===== config.mk =====
export PLATFORM = asap7
export DESIGN_NAME = sensor_window_averager
export DESIGN_NICKNAME = d
export VERILOG_FILES = /design/src/rtl/sensor_pkg.sv /design/src/rtl/sensor_window_accum.sv /design/src/rtl/sensor_window_averager.sv
export SDC_FILE = /design/constraint.sdc
export NUM_CORES = 1
export LEC_CHECK = 0
export BUFFER_PORTS_ARGS = -buffer_cell BUFx2_ASAP7_75t_R
export CAP_MARGIN = 20
export CORE_MARGIN = 1.5
export CORE_UTILIZATION = 35
export CORNER = TC
export DETAILED_ROUTE_END_ITERATION = 8
export PLACE_DENSITY = 0.6
export SYNTH_ARGS = -nofsm -noshare
export SYNTH_HDL_FRONTEND = slang
export SYNTH_SLANG_ARGS = --single-unit

===== constraint.sdc =====
# times in ps, capacitances in fF
create_clock -name clk -period 393 [get_ports clk]
set_clock_uncertainty 10 [all_clocks]
set_input_delay 39.3 -clock clk [delete_from_list [all_inputs] [get_ports clk]]
set_output_delay 39.3 -clock clk [all_outputs]
set_load 0.5 [all_outputs]

===== src/rtl/sensor_pkg.sv =====
// Shared types for the sensor window averager. Optional min/max fields are
// present only when SENSOR_WINDOW_MINMAX_EN is defined.
package sensor_pkg;

  localparam int SENSOR_DATA_W = 8;

  typedef logic [SENSOR_DATA_W-1:0] sensor_sample_t;

  typedef struct packed {
    sensor_sample_t avg;
`ifdef SENSOR_WINDOW_MINMAX_EN
    sensor_sample_t min;
    sensor_sample_t max;
`endif
  } window_result_t;

  typedef enum logic {
    ACC_IDLE = 1'b0,
    ACC_FILL = 1'b1
  } acc_state_e;

  typedef enum logic {
    BUF_EMPTY = 1'b0,
    BUF_FULL  = 1'b1
  } buf_state_e;

`ifdef SENSOR_WINDOW_MINMAX_EN
  function automatic sensor_sample_t sample_min(input sensor_sample_t a, input sensor_sample_t b);
    return (a < b) ? a : b;
  endfunction

  function automatic sensor_sample_t sample_max(input sensor_sample_t a, input sensor_sample_t b);
    return (a > b) ? a : b;
  endfunction
`endif

endpackage


===== src/rtl/sensor_window_accum.sv =====
// Window accumulator: sums 2^LOG2_N qualified samples and strobes done_o with
// the window result in the cycle the final sample is presented.
module sensor_window_accum
  import sensor_pkg::*;
#(
  parameter int LOG2_N = 3
) (
  input  logic           clk,
  input  logic           reset,
  input  sensor_sample_t sample_in_i,
  input  logic           sample_en_i,
  output logic           busy_o,
  output logic           done_o,
  output window_result_t result_o
);

  localparam int ACC_W = SENSOR_DATA_W + LOG2_N;
  // A zero-bit counter is not legal, so LOG2_N=0 keeps one bit pinned at 0.
  localparam int CNT_W = (LOG2_N == 0) ? 1 : LOG2_N;
  localparam logic [CNT_W-1:0] CNT_LAST = CNT_W'((1 << LOG2_N) - 1);

  acc_state_e       state_q, state_d;
  logic [ACC_W-1:0] acc_q, acc_d, sum_s;
  logic [CNT_W-1:0] cnt_q, cnt_d;
  logic             last_s;
`ifdef SENSOR_WINDOW_MINMAX_EN
  sensor_sample_t   min_q, min_d, max_q, max_d, win_min_s, win_max_s;
`endif

  assign sum_s  = acc_q + ACC_W'(sample_in_i);
  assign last_s = (cnt_q == CNT_LAST);
  assign busy_o = (state_q == ACC_FILL);

  // Next-state for count/sum plus the combinational window result.
  always_comb begin
    state_d  = state_q;
    acc_d    = acc_q;
    cnt_d    = cnt_q;
    done_o   = 1'b0;
    result_o = '0;
    result_o.avg = sum_s[ACC_W-1 -: SENSOR_DATA_W];
`ifdef SENSOR_WINDOW_MINMAX_EN
    min_d = min_q;
    max_d = max_q;
    case (state_q)
      ACC_IDLE: begin
        win_min_s = sample_in_i;
        win_max_s = sample_in_i;
      end
      ACC_FILL: begin
        win_min_s = sample_min(min_q, sample_in_i);
        win_max_s = sample_max(max_q, sample_in_i);
      end
      default: begin
        win_min_s = sample_in_i;
        win_max_s = sample_in_i;
      end
    endcase
    result_o.min = win_min_s;
    result_o.max = win_max_s;
`endif
    if (sample_en_i) begin
      if (last_s) begin
        acc_d   = '0;
        cnt_d   = '0;
        state_d = ACC_IDLE;
        done_o  = 1'b1;
      end else begin
        acc_d   = sum_s;
        cnt_d   = cnt_q + 1'b1;
        state_d = ACC_FILL;
`ifdef SENSOR_WINDOW_MINMAX_EN
        min_d   = win_min_s;
        max_d   = win_max_s;
`endif
      end
    end else begin
      state_d = state_q;
    end
  end

  // State, sum and count registers.
  always_ff @(posedge clk) begin
    if (reset) begin
      state_q <= ACC_IDLE;
      acc_q   <= '0;
      cnt_q   <= '0;
`ifdef SENSOR_WINDOW_MINMAX_EN
      min_q   <= '0;
      max_q   <= '0;
`endif
    end else begin
      state_q <= state_d;
      acc_q   <= acc_d;
      cnt_q   <= cnt_d;
`ifdef SENSOR_WINDOW_MINMAX_EN
      min_q   <= min_d;
      max_q   <= max_d;
`endif
    end
  end

endmodule


===== src/rtl/sensor_window_averager.sv =====
// Window averager top: one-entry valid/ready result buffer and saturating
// drop counter. Define SENSOR_WINDOW_MINMAX_EN to add min_out/max_out.
module sensor_window_averager
  import sensor_pkg::*;
#(
  parameter int DATA_W     = SENSOR_DATA_W,
  parameter int LOG2_N     = 3,
  parameter int DROP_CNT_W = 8
) (
  input  logic                  clk,
  input  logic                  reset,
  input  logic [DATA_W-1:0]     sample_in,
  input  logic                  sample_en,
  output logic [DATA_W-1:0]     avg_out,
  output logic                  avg_valid,
  input  logic                  avg_ready,
  output logic                  busy,
`ifdef SENSOR_WINDOW_MINMAX_EN
  output logic [DATA_W-1:0]     min_out,
  output logic [DATA_W-1:0]     max_out,
`endif
  output logic [DROP_CNT_W-1:0] drop_cnt
);

  localparam logic [DROP_CNT_W-1:0] DROP_MAX = {DROP_CNT_W{1'b1}};

  buf_state_e             buf_state_q, buf_state_d;
  window_result_t         res_q, res_d, win_res_s;
  logic [DROP_CNT_W-1:0]  drop_q, drop_d;
  logic                   done_s;

  sensor_window_accum #(
    .LOG2_N (LOG2_N)
  ) u_accum (
    .clk         (clk),
    .reset       (reset),
    .sample_in_i (sample_in),
    .sample_en_i (sample_en),
    .busy_o      (busy),
    .done_o      (done_s),
    .result_o    (win_res_s)
  );

  assign avg_valid = (buf_state_q == BUF_FULL);
  assign avg_out   = res_q.avg;
  assign drop_cnt  = drop_q;
`ifdef SENSOR_WINDOW_MINMAX_EN
  assign min_out   = res_q.min;
  assign max_out   = res_q.max;
`endif

  // Buffer load/drain; a completion into a full, stalled buffer is counted and lost.
  always_comb begin
    buf_state_d = buf_state_q;
    res_d       = res_q;
    drop_d      = drop_q;
    case (buf_state_q)
      BUF_EMPTY: begin
        if (done_s) begin
          res_d       = win_res_s;
          buf_state_d = BUF_FULL;
        end else begin
          buf_state_d = BUF_EMPTY;
        end
      end
      BUF_FULL: begin
        if (done_s && avg_ready) begin
          res_d       = win_res_s;
          buf_state_d = BUF_FULL;
        end else if (done_s) begin
          drop_d      = (drop_q == DROP_MAX) ? drop_q : drop_q + 1'b1;
        end else if (avg_ready) begin
          buf_state_d = BUF_EMPTY;
        end else begin
          buf_state_d = BUF_FULL;
        end
      end
      default: begin
        buf_state_d = BUF_EMPTY;
      end
    endcase
  end

  // Output buffer and drop counter registers.
  always_ff @(posedge clk) begin
    if (reset) begin
      buf_state_q <= BUF_EMPTY;
      res_q       <= '0;
      drop_q      <= '0;
    end else begin
      buf_state_q <= buf_state_d;
      res_q       <= res_d;
      drop_q      <= drop_d;
    end
  end

endmodule


==> run summary <==
The worst register-to-register path has a setup slack of 52 ps. The dominant delay contributor by cell family on the critical path is simple AND/OR/NAND/NOR gates. For this run, design rule violations remaining after detail routing come to 0. The capture endpoint of the worst hold path is u_accum.acc_q[9]. In this run the remaining antenna-violating nets after routing total 0. For the final routed database, the setup TNS stands at 0 ps. After legalization and detailed placement, the total HPWL measured 389 µm. The class of the tightest hold or removal check was in2reg. The worst hold path passes through 2 cells.

Port buffering added 29 buffers. The critical path required time is 424 ps. The number of vias per cell after detailed routing came out at 6.16. Pin placement for this block handled 30 I/O pins. The largest total area in the synthesized netlist belongs to DFFHQNx1. The detailed-routing wirelength on M2 came out at 216 µm. Entering global routing, the biggest net connects 25 pins. At the end of the flow, the number of nets in the layout was 272. The insertion delay to the later sink of the worst-skew pair came out at 51 ps. Together, buffers and inverters on the worst path number 2.

The die covers 144 µm². The tools report the number of rows created at floorplan as 32. The floorplan core area was 77.4 µm². Once the clock tree was built, the setup fixing pass inserted 0 buffers. The area of all sequential standard cells was 9.33 µm². Most frequent cell after synthesis: INVx1. The run finished with clean final reports.

Proportion of register bits with asynchronous set or reset after synthesis: 0%. In this run the clock root is driven by a BUFx2. The worst-path cell with the longest stage delay was DFFHQNx1. The initial utilization of the core area, before any placement, comes to 36.8%. The count of hold-fix buffers inserted at cts is 0, and the top fanout value on the critical path is 6. Setup repair after global routing left no endpoint under its margin. The relative slew slack is 49.6%, and the H-tree level count is 2. The number of vias in the routed layout was 1997. The biggest cell delay along the critical path was 65 ps; the routed length on M4 was 23 µm. The run gives 0 as the final global-route overflow total. STA puts the critical path data arrival time at 371 ps.

The start-to-end type of the worst setup path is reg2reg. STA classifies the critical path startpoint as a flip-flop. Summing every instance area after synthesis gives 28.5 µm². Cell seen most often among critical-path stages: INVx1.

The count of instances resized after the clock tree is built was 0. Clock-pin slew was measured on the worst setup and hold paths at 30 ps. The tools report the worst voltage drop across the vdd grid as 0.00227 V.

The number of detailed-routing iterations run before antenna repair is 4. For the leakage dissipation, the log shows 29.2 nW. The number of cells on the worst reg-to-reg path is 10.

The final weighted congestion in routability-driven placement was 0.528. Counting flops and latches in the post-synthesis netlist gives 32. Compared with the post-synthesis result, the final layout area differs by 15.1%.

The overall global routing resource usage was 4.33%; the number of global-route vias before repair was 1827. The maximum clock rate was 2940 MHz. For the routed length on M3, the log shows 242 µm. Across the run, the number of max-cap violations was 0. Mean area per synthesized cell: 0.124 µm². Fill cells in the final layout number 421. For the max-slew violation count, the log shows 0. At the pin with the least slew margin, the transition time is 161 ps. The total wire length came out at 505 µm. The worst register-to-register path begins at u_accum.acc_q[0].

The final critical path takes up 86.7% of the cycle. TritonCTS built the clock tree. The tools report the number of antenna repair diodes as 0. For the hold violation total from the final report, the log shows 0. Setup violations remaining at the end of the flow were counted as 0.

Total nets after synthesis: 243. Timing analysis after detailed placement gives a worst setup slack of 55.2 ps. Setup slack on the critical path of the routed design comes to 52.4 ps.

Endpoint type of the worst setup path: a flip-flop. The warning count from the yosys run came out at 1. The critical path goes through INVx1 > AND2x2 > FAx1 > INVx1 > MAJx2 > OA211x2 > NOR2x1 > OR3x1 > AND4x1 > OR2x2. The worst register-to-register path ends at avg_out[6]. The logs give 42 for the number of DRC violations after detailed-routing iteration 0 and 36 for the distinct cell type count after synthesis. The proportion of netlist area held by the largest area contributor is 32.8%, and the area occupied by multi-input gates is 16.7 µm². Sorting the synthesized cells by area gives the leading types as DFFHQNx1 33%, XNOR2x2 6.8%, INVx1 6.1%. The main flop type after synthesis is DFFHQNx1. By count the netlist is led by 40 x INVx1, 32 x DFFHQNx1, 16 x NAND2x1. For this design the ratio of total power to cell area is 6970 mW/mm². Startpoint of the most critical hold path: reset. Counting every sink on the clock net gives 32. The post-synthesis sequential area ratio was 32.8%. The cell count after synthesis came out at 230. The minimum clock period after layout came out at 341 ps. The number of buffers created by CTS is 5. Dividing the detail-routed wire length by the instance count gives 1.56 µm. The floorplan die width was 12.0 µm. The share of layout cells above drive strength 1 came out at 41.2%. The die is 12.0 µm tall. The first global-routing pass estimated 831 µm of wire. Buffer levels on the longest clock path: 2.
[power breakdown]
group          switching (mW)  internal, mW  leakage [nW]  total, mW
Sequential            0.00512         0.101          7.08      0.106
Clock                  0.0333        0.0387          1.09     0.0720
Combinational          0.0246        0.0259          21.0     0.0505
Total                  0.0630         0.165          29.2      0.228
[layer usage]
layer | GRT usage, % | vias to the layer above | part of all wire, %
M7 | 0 | - | 0
M6 | 0 | 0 | 0
M5 | 1.94 | 0 | 4.6
M4 | 1.35 | 23 | 4.6
M3 | 8.41 | 74 | 48
M2 | 9.40 | 1071 | 43
M1 | - | 829 | -
[sequential cells by signal, summed over array words and instances, names as in the netlist]
register,cells
avg_valid,1
u_accum.cnt_q,3
u_accum.busy_o,1
drop_cnt,8
u_accum.acc_q,11
avg_out,8
[metrics by stage]
step / instance area [µm²] / utilization, % / total power [mW] / cells / hold WS (ps)
floorplan: 28.5 / - / 0.154 / 230 / 54.2
global placement: 31.9 / 41.2 / 0.161 / 316 / 56.7
detailed placement: 31.9 / 41.2 / 0.161 / 316 / 57.5
CTS: 32.8 / 42.3 / 0.230 / 324 / 5.37
global route: 32.8 / 42.3 / 0.236 / 324 / 3.25
finish: 32.8 / 42.3 / 0.228 / 324 / 5.94
[placed cells by master (no fill, tap or decap), types with 4 or more instances in the layout]
cell type / n
OA211x2: 14
OR5x1: 4
XNOR2x2: 12
AO22x1: 4
NOR2x1: 5
NAND2x1: 16
BUFx2: 34
DFFHQNx1: 32
OA21x2: 10
OAI21x1: 4
OAI22x1: 5
AND2x2: 12
INVx1: 40
OR3x1: 9
AOI21x1: 5
AO21x1: 8
AND3x1: 7
OR2x2: 8
[cells by family (layout without fill, tap and decap cells)]
group           after synthesis  count (layout)  synth area share [%]
compound gates               54              54                  22.2
fa+ha+maj                     3               3                  1.64
xor+xnor                     16              16                  9.06
buf+inv                      48              78                  8.45
simple gates                 77              77                  25.9
flops                        32              32                  32.8
[how the worst max path moves through the flow]
stage / from / end / slack [ps] / depth (start not counted)
floorplan: u_accum.acc_q[0] / avg_out[7] / 66 / 10
global placement: u_accum.acc_q[0] / avg_out[7] / 59 / 10
CTS: u_accum.acc_q[0] / avg_out[6] / 53 / 10
global route: u_accum.acc_q[0] / avg_out[6] / 43 / 10
finish: u_accum.acc_q[0] / avg_out[6] / 52 / 10
detailed placement: u_accum.acc_q[0] / avg_out[7] / 55 / 10
[layout make-up]
cell class	instances	area share, %
repair buffers	30	6.72
flip-flops and latches	32	28.5
inverters	40	5.34
multi-input cells	150	51.1
well taps	64	5.69
clock buffers	8	2.71
Note: power is estimated with default switching activity, not from simulation.
